==> src/rtl/example_fig_8_9_str_pkg.sv <==
// Shared definitions for the fig 8.9 ASM controller/datapath pair:
// state encoding and the 4-bit ripple incrementer used by the datapath.
package example_fig_8_9_str_pkg;

  localparam int A_W = 4;

  // State codes are fixed; 2'b10 is unused and decodes back to idle.
  typedef enum logic [1:0] {
    S_idle = 2'b00,
    S_1    = 2'b01,
    S_2    = 2'b11
  } state_t;

  // Gate-level style ripple incrementer (a + 1, modulo 16).
  function automatic logic [A_W-1:0] incr4(input logic [A_W-1:0] a);
    logic [A_W-1:0] sum;
    logic           carry;
    carry = 1'b1;
    for (int i = 0; i < A_W; i++) begin
      sum[i] = a[i] ^ carry;
      carry  = a[i] & carry;
    end
    return sum;
  endfunction

endpackage

==> src/rtl/fig_8_9_control.sv <==
// Controller for the fig 8.9 ASM chart: state register plus decode of the
// datapath control strobes from state, Start, A[2] and A[3].
module fig_8_9_control
  import example_fig_8_9_str_pkg::*;
(
  input  logic clock,
  input  logic reset_b,
  input  logic Start,
  input  logic A2,
  input  logic A3,
  output logic clr_A_F,
  output logic incr_A,
  output logic set_E,
  output logic clr_E,
  output logic set_F
);

  state_t r_state;
  state_t w_next;

  // State register; synchronous active-low reset forces idle.
  always_ff @(posedge clock) begin
    if (!reset_b) begin
      r_state <= S_idle;
    end else begin
      r_state <= w_next;
    end
  end

  // Next-state and strobe decode; all decisions use the pre-increment A.
  always_comb begin
    w_next  = S_idle;
    clr_A_F = 1'b0;
    incr_A  = 1'b0;
    set_E   = 1'b0;
    clr_E   = 1'b0;
    set_F   = 1'b0;
    case (r_state)
      S_idle: begin
        if (Start) begin
          clr_A_F = 1'b1;
          w_next  = S_1;
        end else begin
          w_next  = S_idle;
        end
      end
      S_1: begin
        incr_A = 1'b1;
        set_E  = A2;
        clr_E  = ~A2;
        w_next = (A2 & A3) ? S_2 : S_1;
      end
      S_2: begin
        set_F  = 1'b1;
        w_next = S_idle;
      end
      default: begin
        // Unused code 2'b10: recover to idle with no datapath action.
        w_next = S_idle;
      end
    endcase
  end

endmodule

==> src/rtl/fig_8_9_datapath.sv <==
// Datapath for the fig 8.9 ASM chart: counter A and flags E, F, each a
// D flip-flop bank fed by next-state logic driven from the control strobes.
module fig_8_9_datapath
  import example_fig_8_9_str_pkg::*;
(
  input  logic           clock,
  input  logic           reset_b,
  input  logic           clr_A_F,
  input  logic           incr_A,
  input  logic           set_E,
  input  logic           clr_E,
  input  logic           set_F,
  output logic [A_W-1:0] A,
  output logic           E,
  output logic           F
);

  logic [A_W-1:0] r_A;
  logic           r_E;
  logic           r_F;
  logic [A_W-1:0] w_A_inc;
  logic [A_W-1:0] w_A_d;
  logic           w_E_d;
  logic           w_F_d;

  assign w_A_inc = incr4(r_A);

  // D inputs: at most one strobe per register is active in any cycle.
  always_comb begin
    w_A_d = r_A;
    w_E_d = r_E;
    w_F_d = r_F;
    if (clr_A_F) begin
      w_A_d = '0;
      w_F_d = 1'b0;
    end else begin
      if (incr_A) w_A_d = w_A_inc;
      if (set_F)  w_F_d = 1'b1;
    end
    if (set_E)      w_E_d = 1'b1;
    else if (clr_E) w_E_d = 1'b0;
  end

  // Register bank; reset clears all three registers.
  always_ff @(posedge clock) begin
    if (!reset_b) begin
      r_A <= '0;
      r_E <= 1'b0;
      r_F <= 1'b0;
    end else begin
      r_A <= w_A_d;
      r_E <= w_E_d;
      r_F <= w_F_d;
    end
  end

  assign A = r_A;
  assign E = r_E;
  assign F = r_F;

endmodule

==> src/rtl/example_fig_8_9_str.sv <==
// Structural top for the fig 8.9 ASM design: wires controller to datapath.
module example_fig_8_9_str
  import example_fig_8_9_str_pkg::*;
(
  output logic [A_W-1:0] A,
  output logic           E,
  output logic           F,
  input  logic           Start,
  input  logic           clock,
  input  logic           reset_b
);

  logic w_clr_A_F;
  logic w_incr_A;
  logic w_set_E;
  logic w_clr_E;
  logic w_set_F;

  fig_8_9_control u_control (
    .clock   (clock),
    .reset_b (reset_b),
    .Start   (Start),
    .A2      (A[2]),
    .A3      (A[3]),
    .clr_A_F (w_clr_A_F),
    .incr_A  (w_incr_A),
    .set_E   (w_set_E),
    .clr_E   (w_clr_E),
    .set_F   (w_set_F)
  );

  fig_8_9_datapath u_datapath (
    .clock   (clock),
    .reset_b (reset_b),
    .clr_A_F (w_clr_A_F),
    .incr_A  (w_incr_A),
    .set_E   (w_set_E),
    .clr_E   (w_clr_E),
    .set_F   (w_set_F),
    .A       (A),
    .E       (E),
    .F       (F)
  );

endmodule

==> config.mk <==
export PLATFORM = ihp-sg13g2
export DESIGN_NAME = example_fig_8_9_str
export DESIGN_NICKNAME = d
export VERILOG_FILES = /design/src/rtl/example_fig_8_9_str_pkg.sv /design/src/rtl/fig_8_9_control.sv /design/src/rtl/fig_8_9_datapath.sv /design/src/rtl/example_fig_8_9_str.sv
export SDC_FILE = /design/constraint.sdc
export NUM_CORES = 1
export LEC_CHECK = 0
export BUFFER_PORTS_ARGS = -buffer_cell sg13g2_buf_4
export CAP_MARGIN = 20
export CORE_AREA = 18 18 81 84
export DETAILED_ROUTE_END_ITERATION = 16
export DIE_AREA = 0 0 99 102
export GPL_TIMING_DRIVEN = 0
export MAX_ROUTING_LAYER = Metal4
export SLEW_MARGIN = 20
export SYNTH_ARGS = -nofsm -noshare
export SYNTH_HDL_FRONTEND = slang
export SYNTH_SLANG_ARGS = --single-unit
==> constraint.sdc <==
create_clock -name clock -period 1 [get_ports clock]
set_input_delay 0.2 -clock clock [delete_from_list [all_inputs] [get_ports clock]]
set_output_delay 0.2 -clock clock [all_outputs]
set_load 0.01 [all_outputs]
# Word level (Yosys, flattened, before mapping)
# Index checks and enable logic that the tools add are counted.
[totals]
ff_bits = 8
[classes]
n_bitwise = 9
mux = 11
eq_ne = 2
reduce_logical = 3
[op_table]
columns = ["op", "n"]
rows = [
  ["2-to-1 mux 1 bit", 9],
  ["one-hot mux 2 bit (2 select lines)", 1],
  ["bitwise AND 1 bit", 3],
  ["NOT 1 bit", 3],
  ["XOR 1 bit", 3],
  ["== test 2 x 1 -> 1 bit, second input constant", 1],
  ["== test 2 bit, second input constant", 1],
  ["logical NOT 2 bit", 1],
  ["2-to-1 mux 2 bit", 1],
  ["nonzero test 2 bit", 1],
  ["OR reduction 2 bit", 1],
]

# Logic depth before layout (Yosys ltp)
# Gate-level depths: netlist (run 1).
[depth]
word_depth = 4
mapped_depth = 3
mapped_depth_nobuf = 3

# Modules after synthesis
# From an unflattened synthesis (run 1), not the netlist that was laid out.
[hier_totals]
cells_unflattened = 37
area_unflattened_um2 = 658.6
[by_module_without_submodules]
columns = ["mod", "cells_each", "n_inst", "area_per_inst_um2", "seq_area_each_um2"]
rows = [
  ["fig_8_9_datapath", 24, 1, 462.7, 293.9],
  ["fig_8_9_control", 13, 1, 196.0, 98.0],
]

# Worst setup path before layout (run 1)
# Ideal clock, no wire load.
[synth_path]
kind = "register to register"
startpoint = "register u_datapath.r_A[0], in the netlist u_datapath.A[0]"
endpoint = "register u_datapath.r_A[2], in the netlist u_datapath.A[2]"
required_time_ns = 0.874
stages_incl_launch_ff = 4
setup_ns = 0.126
t_arrival_ns = 0.569
setup_slack_ns = 0.305
n_path_buf = 0
path_cell_list = "dfrbpq_1 > nand3b_1 > or3_1 > a21oi_1"
[synth_via]
elab_chain_cells = 2
[synth_lines]
columns = ["item", "line_no", "text"]
rows = [
  ["start, declared", "fig_8_9_datapath.sv:18", "logic [A_W-1:0] r_A;"],
  ["start signal, assigned", "fig_8_9_datapath.sv:51", "r_A <= w_A_d;"],
  ["bitwise AND 1 bit", "example_fig_8_9_str_pkg.sv:21", "carry = a[i] & carry;"],
  ["XOR 1 bit", "example_fig_8_9_str_pkg.sv:20", "sum[i] = a[i] ^ carry;"],
]
# No other way between the ends.
# A chain may end at the register's enable or synchronous reset.

# Final worst setup path (run 1)
[layout_path]
startpoint = "register u_datapath.r_A[2], in the netlist u_datapath.A[2]"
endpoint = "output port A[2]"
[layout_lines]
columns = ["item", "line_no", "text"]
rows = [
  ["end, declared", "example_fig_8_9_str.sv:5", "output logic [A_W-1:0] A,"],
]
# No word-level cell between the ends.

==> results of run 1 <==
-- cells by family (layout without fill, tap and decap cells) --
kind of cell / Yosys count / in the layout / synth area share, %
AOI/OAI and AO/OA: 7 / 7 / 9.259
and+or+nand+nor: 16 / 16 / 24.60
buffers and inverters: 4 / 15 / 3.704
other: 1 / 8 / 1.058
DFF: 8 / 8 / 57.14
xor gates and xnor gates: 2 / 2 / 4.233
-- synth_stat cells --
master,number
o21ai_1,3
nor2b_2,1
and2_1,1
a21oi_1,4
nand2_1,1
xnor2_1,2
nor3_1,1
nor2_1,5
nand3b_1,1
and4_1,2
dfrbpq_1,8
nand2b_1,2
or3_1,1
inv_1,2
tiehi,1
buf_1,2
nor4_2,1
-- per-layer routing --
| metal | track usage, % | vias to the layer above | share of wire, % |
|---|---|---|---|
| Metal1 | - | 161 | - |
| Metal3 | 2.192 | 2 | 38 |
| Metal5 | - | - | 0 |
| Metal2 | 4.372 | 106 | 61 |
| Metal4 | 0 | 0 | 0.88 |
-- worst max-delay path by stage --
| stage | startpoint | end | slack [ns] | cells after the start |
|---|---|---|---|---|
| 2_1_floorplan | u_datapath.A[0]$_SDFFE_PP0P_ | u_datapath.A[2]$_SDFFE_PP0P_ | 0.31 | 3 |
| 3_3_place_gp | u_control.r_state[1]$_SDFF_PN0_ | u_datapath.A[2]$_SDFFE_PP0P_ | 0.24 | 3 |
| 3_5_place_dp | u_control.r_state[0]$_SDFF_PN0_ | u_datapath.A[3]$_SDFFE_PP0P_ | 0.24 | 3 |
| 4_1_cts | u_datapath.A[2]$_SDFFE_PP0P_ | A[2] | 0.19 | 2 |
| 5_1_grt | u_control.r_state[0]$_SDFF_PN0_ | u_datapath.A[3]$_SDFFE_PP0P_ | 0.15 | 3 |
| 6_report | u_datapath.A[2]$_SDFFE_PP0P_ | A[2] | 0.21 | 2 |
-- area by class of cell --
type / count / share of cell area [%]
buffer: 2 / 1.649
clock buffer: 3 / 3.093
timing repair buffer: 8 / 13.20
tie: 8 / 6.598
sequential: 8 / 44.54
inverter: 2 / 1.237
multi-input combinational: 25 / 29.69
-- cells in the final DEF (no fill, tap or decap), types with 3 or more instances in the layout --
cell / synthesis / layout
dfrbpq_1: 8 / 8
a21oi_1: 4 / 4
buf_2: 0 / 3
nor2_1: 5 / 5
o21ai_1: 3 / 3
tiehi: 1 / 8
buf_4: 0 / 8
-- power groups by stage --
| stage | registers, uW | clock network (uW) | logic [uW] |
|---|---|---|---|
| 2_1_floorplan | 448 | 0 | 18.3 |
| 3_3_place_gp | 449 | 0 | 31.5 |
| 3_5_place_dp | 449 | 0 | 31.7 |
| 4_1_cts | 442 | 133 | 31.8 |
| 5_1_grt | 442 | 143 | 36.1 |
| 6_report | 443 | 126 | 31.4 |
-- flip-flops by register name, indices dropped and copies added (netlist names) --
name,count
u_control.r_state,2
u_datapath.A,4
u_datapath.E,1
u_datapath.F,1
-- metrics by stage --
stage	std cells	cell area [sq um]
6_report	56	880.0
4_1_cts	56	880.0
2_1_floorplan	45	736.6
3_3_place_gp	53	852.8
3_5_place_dp	53	852.8
5_1_grt	56	880.0
-- worst max-delay path, stage by stage (launching register included) --
cell      delay (ns)
dfrbpq_1        0.25
buf_1           0.10
buf_4           0.09
==> flow_metrics.py, run 1 <==
metrics = {
    "yosys": {
        "synth_area_sq_um": 685.8,
        "synth_seq_cells": 8,
        "synth.area.top_cells": "dfrbpq_1 (57%), a21oi_1 (5.3%), nor2_1 (5.3%)",
        "avgSynthCellArea_sq_um": 18.05,
        "synth_warnings": 1,
        "synth_top_cell_by_area": "dfrbpq_1",
        "synth_top_area_share_pct": 57.14,
        "ys_seq_area_share_pct": 57.14,
        "yosysUniqueCellTypes": 17,
        "syn-instance-count": 38,
    },
    "routing": {
        "vias_per_cell": 4.804,
        "routedWlPerCell_um": 18.18,
        "wl_metal2_um": 618,
        "num_vias": 269,
        "initialDrtViolationCount": 24,
        "dr.pass1.iters": 2,
        "wl_um": 1018,
        "metal3_wirelength_um": 389,
        "ant_nets": 0,
        "dr_wl_metal4_um": 9,
        "drc": 0,
    },
    "timing": {
        "drv_fanout": 0,
        "worstMarginPinSlew_ns": 0.2025,
        "fin_tns_setup_ns": 0,
        "relSlewSlack_pct": 91.93,
        "finalClockSkew_ns": 0.001507,
        "setup_viol": 0,
        "min_period_ns": 0.7870,
        "layout_setup_ws_ns": 0.2130,
        "hold_slack_ns": 0.2187,
        "period_share_pct": 78.70,
        "max_freq_mhz": 1271,
        "finalHoldViolations": 0,
        "rsz0062_at_grt": "no",
        "finalMaxSlewViolations": 0,
    },
    "power_and_ir_drop": {
        "power_frac_comb_pct": 5.2,
        "power_density_nw_per_um2": 681.4,
        "clkPwrFrac_pct": 21.0,
        "worst_ir_drop_vdd_uv": 1403,
        "leakage_uw": 0.1977,
        "p_seq_share_pct": 73.8,
        "switching_power_uw": 86.39,
        "power.total_uw": 599.6,
        "p_int_uw": 513.1,
        "power_switching_share_pct": 14.41,
    },
    "worst_setup_path": {
        "required_ns": 0.80,
        "timing.rr.start": "u_control.r_state[0]$_SDFF_PN0_",
        "critPathKind": "reg2out",
        "start_kind": "flip-flop",
        "crit_fanout": 7,
        "reg2regPathDepth": 3,
        "cp.arrival_ns": 0.59,
        "r2r-end": "u_datapath.A[3]$_SDFFE_PP0P_",
        "r2r_slack_ns": 0.23,
        "endpoint_kind": "output pin",
    },
    "global_routing": {
        "globalRouteOverflowTotal": 0,
        "antenna_found_initial": 0,
        "grt_pass1_vias": 275,
        "grt_pass1_wl_um": 1641,
        "grt_start_max_net_pins": 8,
        "track_usage_pct": 2.189,
    },
    "cells_and_area": {
        "multi_input_area_sq_um": 261.3,
        "diodes": 0,
        "final_util_pct": 21.95,
        "area_growth_pct": 28.31,
        "fin_nets": 61,
        "drive_gt1_share_pct": 23.21,
        "regArea_sq_um": 391.9,
        "fillers": 288,
    },
    "die": {
        "die_y_um": 102,
        "initial_core_util_pct": 17.10,
        "die_x_um": 99,
        "core_area_sq_um": 4010,
        "rows": 17,
        "taps": 0,
        "die_area_sq_um": 10100,
        "io-pin-count": 9,
    },
    "cts": {
        "clock_latency_ns": 0.15,
        "cts_tree": "built",
        "cts_buffers": 3,
        "cts_setup_buffers": 0,
        "htree_levels": 1,
        "cts_root_buffer": "buf_2",
        "cts.sinks": 8,
        "hold_buffers": 0,
        "clk_path_buf_depth": 2,
        "ctsResizeCount": 0,
        "path_clk_slew_ns": 0.05,
    },
    "worst_hold_path": {
        "whs_endpoint": "u_datapath.E$_SDFFE_PN0P_",
        "hp-class": "in2reg",
        "worstHoldPathCells": 3,
        "hp-start": "reset_b",
    },
    "placed_design": {
        "portBuffers": 8,
        "gp_congestion": 0.5333,
        "dp.final_hpwl_um": 855,
        "pre_cts_ws_ns": 0.2360,
    },
    "run": {
        "maxCapViolations": 0,
    },
    "outcome": {
        "status": "finished clean",
    },
}
(Power assumes the default switching activity.)
==> run 2: changes to the inputs <==
==> constraint.sdc (replaced) <==
create_clock -name clock -period 0.8 [get_ports clock]
set_input_delay 0.16 -clock clock [delete_from_list [all_inputs] [get_ports clock]]
set_output_delay 0.16 -clock clock [all_outputs]
set_load 0.01 [all_outputs]
==> flow_metrics.py, run 2 (synthesis results as in run 1) <==
metrics = {
    "cts": {
        "htree_levels": 1,
        "cts_buffers": 3,
        "clk_path_buf_depth": 2,
        "hold_buffers": 0,
        "cts_tree": "built",
        "clock_latency_ns": 0.15,
        "cts_root_buffer": "buf_2",
        "path_clk_slew_ns": 0.05,
        "cts.sinks": 8,
    },
    "routing": {
        "dr_wl_metal4_um": 30,
        "wl_metal2_um": 626,
        "highest_layer": "Metal4",
        "vias_per_cell": 4.948,
        "drc": 0,
        "dr.pass1.iters": 4,
        "num_vias": 287,
        "initialDrtViolationCount": 18,
        "wl_um": 1049,
        "metal3_wirelength_um": 392,
        "routedWlPerCell_um": 18.09,
        "ant_nets": 0,
    },
    "timing": {
        "drv_fanout": 0,
        "finalMaxSlewViolations": 0,
        "max_freq_mhz": 1362,
        "fin_tns_setup_ns": 0,
        "relSlewSlack_pct": 91.66,
        "period_share_pct": 91.78,
        "hold_slack_ns": 0.1796,
        "worstMarginPinSlew_ns": 0.2091,
        "rsz0062_at_grt": "no",
        "finalClockSkew_ns": 0.002312,
        "setup_viol": 0,
        "min_period_ns": 0.7343,
        "finalHoldViolations": 0,
    },
    "global_routing": {
        "grt_pass1_vias": 275,
        "antenna_found_initial": 0,
        "track_usage_pct": 2.189,
        "grt_pass1_wl_um": 1641,
        "globalRouteOverflowTotal": 0,
        "grt_start_max_net_pins": 8,
    },
    "placed_design": {
        "portBuffers": 8,
        "gp_congestion": 0.5333,
        "dp.final_hpwl_um": 855,
    },
    "cells_and_area": {
        "drive_gt1_share_pct": 27.59,
        "multi_input_area_sq_um": 261.3,
        "area_growth_pct": 31.22,
        "largest_register_ffs": 4,
        "fillers": 284,
        "final_cell_mix": "buf_4 (8), tiehi (8), nor2_1 (5), dfrbpq_1 (5)",
        "fin_nets": 63,
        "diodes": 0,
        "regArea_sq_um": 397.4,
    },
    "power_and_ir_drop": {
        "p_int_uw": 645.1,
        "power_density_nw_per_um2": 837.9,
        "switching_power_uw": 108.8,
        "power_switching_share_pct": 14.43,
        "clkPwrFrac_pct": 20.8,
        "power_frac_comb_pct": 5.6,
        "p_seq_share_pct": 73.6,
        "worst_ir_drop_vdd_uv": 2152,
        "power.total_uw": 754.0,
        "leakage_uw": 0.1974,
    },
    "worst_setup_path": {
        "critPathKind": "reg2reg",
        "crit_fanout": 6,
        "worstSetupStartpoint": "u_control.r_state[1]$_SDFF_PN0_",
        "endpoint_kind": "flip-flop",
        "required_ns": 0.83,
        "cp.arrival_ns": 0.76,
        "timing.rr.start": "u_control.r_state[1]$_SDFF_PN0_",
        "start_kind": "flip-flop",
    },
    "die": {
        "taps": 0,
        "initial_core_util_pct": 17.10,
        "rows": 17,
        "die_x_um": 99,
        "die_y_um": 102,
        "die_area_sq_um": 10100,
        "core_area_sq_um": 4010,
        "io-pin-count": 9,
    },
    "run": {
        "maxCapViolations": 0,
    },
    "outcome": {
        "status": "finished clean",
    },
    "worst_hold_path": {
        "hp-class": "in2reg",
        "hp-start": "reset_b",
    },
}
run 2: changes by cell type in the layout (fill, tap and decap cells not counted), sizes merged:
cell,delta
buf,+2
run 2: power groups by stage:
stage / sequential [uW] / clock (uW) / combinational, uW
finish: 555 / 157 / 42.3
global route: 554 / 179 / 48.1
CTS: 553 / 167 / 39.7
global placement: 561 / 0 / 39.4
floorplan: 561 / 0 / 22.9
detailed placement: 561 / 0 / 39.6
run 2: stage by stage:
stage | cell area (sq um) | setup slack (ns) | std cells | utilization, %
after floorplan | 736.6 | 0.1051 | 45 | -
after global placement | 852.8 | 0.04030 | 53 | 21.27
after detailed placement | 852.8 | 0.03604 | 53 | 21.27
after CTS | 880.0 | 0.02204 | 56 | 21.95
after global routing | 899.9 | 0.008321 | 58 | 22.44
final | 899.9 | 0.06574 | 58 | 22.44
run 2: cell type report:
cell class              count  share of cell area [%]
clock buffers               3                   3.024
inverters                   2                   1.210
tie cells                   8                   6.452
repair buffers             10                   14.52
multi-input cells          25                   29.03
plain buffers               2                   1.613
flip-flops and latches      8                   44.15
run 2: worst paths after layout:
kind,to,slack (ns),depth (start not counted)
setup / recovery,u_datapath.A[2]$_SDFFE_PP0P_,0.07,3
setup reg to reg,u_datapath.A[2]$_SDFFE_PP0P_,0.07,3
hold reg to reg,u_datapath.F$_SDFFE_PP0P_,0.29,2
hold / removal,u_control.r_state[1]$_SDFF_PN0_,0.18,2
run 2: what timing repair did:
action,CTS,global route
gates resized for setup,0,3
setup buffers,0,2
setup endpoints to repair,0,3
run 2: critical path: stages (launching register included):
cell	delay (ns)
dfrbpq_2	0.22
nand3b_1	0.16
or3_1	0.16
a21oi_1	0.07
run 2: routing by layer:
metal | global-route usage, % | vias to the layer above
Metal1 | - | 165
Metal2 | 4.372 | 114
Metal3 | 2.192 | 8
Metal4 | 0 | 0
Metal5 | - | -
==> run 3: changes to the inputs <==
==> constraint.sdc (replaced) <==
create_clock -name clock -period 0.8 [get_ports clock]
set_input_delay 0 -clock clock [delete_from_list [all_inputs] [get_ports clock]]
set_output_delay 0 -clock clock [all_outputs]
set_load 0.01 [all_outputs]
==> flow_metrics.py, run 3 (synthesis results as in run 1) <==
metrics = {
    "cts": {
        "clock_latency_ns": 0.15,
        "htree_levels": 1,
        "path_clk_slew_ns": 0.05,
        "cts_root_buffer": "buf_2",
        "cts_tree": "built",
        "hold_buffers": 0,
        "cts.sinks": 8,
        "clk_path_buf_depth": 2,
        "cts_buffers": 3,
    },
    "timing": {
        "drv_fanout": 0,
        "relSlewSlack_pct": 91.66,
        "finalMaxSlewViolations": 0,
        "max_freq_mhz": 1362,
        "rsz0062_at_grt": "no",
        "fin_tns_setup_ns": 0,
        "finalHoldViolations": 0,
        "setup_viol": 0,
        "min_period_ns": 0.7345,
        "finalClockSkew_ns": 0.002331,
        "worstMarginPinSlew_ns": 0.2091,
        "period_share_pct": 91.81,
    },
    "cells_and_area": {
        "final_cell_mix": "buf_4 (8), tiehi (8), dfrbpq_1 (6)",
        "area_growth_pct": 30.95,
        "fillers": 284,
        "regArea_sq_um": 395.5,
        "drive_gt1_share_pct": 25.86,
        "fin_nets": 63,
        "multi_input_area_sq_um": 261.3,
        "largest_register_ffs": 4,
        "diodes": 0,
        "final_util_pct": 22.40,
    },
    "worst_setup_path": {
        "cp_cell_sequence": "nand3b_1 -> or3_1 -> a21oi_1",
        "worstSetupEndpoint": "u_datapath.A[2]$_SDFFE_PP0P_",
        "cp.arrival_ns": 0.76,
        "reg2regPathDepth": 3,
        "r2r_slack_ns": 0.07,
        "slowest_delay_ns": 0.22,
        "endpoint_kind": "flip-flop",
        "timing.rr.start": "u_control.r_state[1]$_SDFF_PN0_",
        "critPathKind": "reg2reg",
        "required_ns": 0.83,
        "worstSetupStartpoint": "u_control.r_state[1]$_SDFF_PN0_",
        "r2r-end": "u_datapath.A[2]$_SDFFE_PP0P_",
        "crit_fanout": 6,
        "slowest_stage": "dfrbpq_2",
        "start_kind": "flip-flop",
    },
    "die": {
        "die_area_sq_um": 10100,
        "rows": 17,
        "initial_core_util_pct": 17.10,
        "io-pin-count": 9,
        "die_y_um": 102,
        "die_x_um": 99,
        "taps": 0,
        "core_area_sq_um": 4010,
    },
    "placed_design": {
        "portBuffers": 8,
        "gp_congestion": 0.5333,
        "dp.final_hpwl_um": 855,
    },
    "routing": {
        "vias_per_cell": 4.948,
        "ant_nets": 0,
        "metal3_wirelength_um": 392,
        "drc": 0,
        "dr.pass1.iters": 4,
        "dr_wl_metal4_um": 30,
        "wl_metal2_um": 626,
        "initialDrtViolationCount": 18,
        "routedWlPerCell_um": 18.09,
        "num_vias": 287,
        "wl_um": 1049,
    },
    "power_and_ir_drop": {
        "clkPwrFrac_pct": 20.8,
        "p_int_uw": 644.8,
        "leakage_uw": 0.1973,
        "worst_ir_drop_vdd_uv": 1741,
        "power_switching_share_pct": 14.43,
        "switching_power_uw": 108.7,
        "power_frac_comb_pct": 5.6,
        "power_density_nw_per_um2": 839.3,
        "p_seq_share_pct": 73.6,
    },
    "global_routing": {
        "antenna_found_initial": 0,
        "track_usage_pct": 2.189,
        "grt_start_max_net_pins": 8,
        "globalRouteOverflowTotal": 0,
        "grt_pass1_wl_um": 1641,
        "grt_pass1_vias": 275,
    },
    "worst_hold_path": {
        "hp-class": "in2reg",
    },
    "run": {
        "maxCapViolations": 0,
    },
    "outcome": {
        "status": "finished clean",
    },
}
run 3: cell types whose count changed in the layout (fill, tap and decap cells not counted):
cell,before,now
dfrbpq_1,5,6
dfrbpq_2,3,2
run 3: per-stage QoR:
stage,cells,hold slack [ns],area [sq um],setup slack [ns],total power [uW]
2_1_floorplan,45,0.09126,736.6,0.1051,583.4
3_3_place_gp,53,0.1779,852.8,0.04030,600.4
3_5_place_dp,53,0.1810,852.8,0.03604,600.6
4_1_cts,56,0.01289,880.0,0.02204,759.1
5_1_grt,58,0.01826,898.1,0.008154,781.3
6_report,58,0.01961,898.1,0.06554,753.8
run 3: worst min-delay path by stage:
| stage | start | endpoint | slack (ns) | depth (start not counted) |
|---|---|---|---|---|
| 2_1_floorplan | reset_b | u_datapath.E$_SDFFE_PN0P_ | 0.09 | 2 |
| 3_3_place_gp | reset_b | u_datapath.E$_SDFFE_PN0P_ | 0.18 | 3 |
| 3_5_place_dp | reset_b | u_control.r_state[1]$_SDFF_PN0_ | 0.18 | 2 |
| 4_1_cts | reset_b | u_control.r_state[1]$_SDFF_PN0_ | 0.01 | 2 |
| 5_1_grt | reset_b | u_control.r_state[1]$_SDFF_PN0_ | 0.02 | 2 |
| 6_report | reset_b | u_control.r_state[1]$_SDFF_PN0_ | 0.02 | 2 |
run 3: repair_timing:
| item | CTS | global route |
|---|---|---|
| setup buffers | 0 | 2 |
| setup endpoints to repair | 0 | 2 |
| gates resized for setup | 0 | 2 |
run 3: layout make-up:
type | instances | area share [%]
Buffer | 2 | 1.616
Clock buffer | 3 | 3.030
Inverter | 2 | 1.212
Multi-Input combinational cell | 25 | 29.09
Sequential cell | 8 | 44.04
Tie cell | 8 | 6.465
Timing Repair Buffer | 10 | 14.55
run 3: critical path: cells and delay by family (launching register included):
family,cells,cell delay [ns]
DFF,1,0.22
AOI/OAI and AO/OA,1,0.07
and+or+nand+nor,2,0.32
run 3: power groups by stage:
stage | Clock [uW] | Combinational, uW | Sequential (uW)
after global placement | 0 | 39.4 | 561
after global routing | 179 | 48.1 | 554
after floorplan | 0 | 22.9 | 561
final | 157 | 42.3 | 555
after detailed placement | 0 | 39.6 | 561
after CTS | 167 | 39.7 | 553
run 3: layer usage:
layer   GRT usage, %  up-vias  share of wire (%)
Metal5             -        -                  0
Metal4             0        0                2.9
Metal3         2.192        8                 37
Metal2         4.372      114                 60
Metal1             -      165                  -
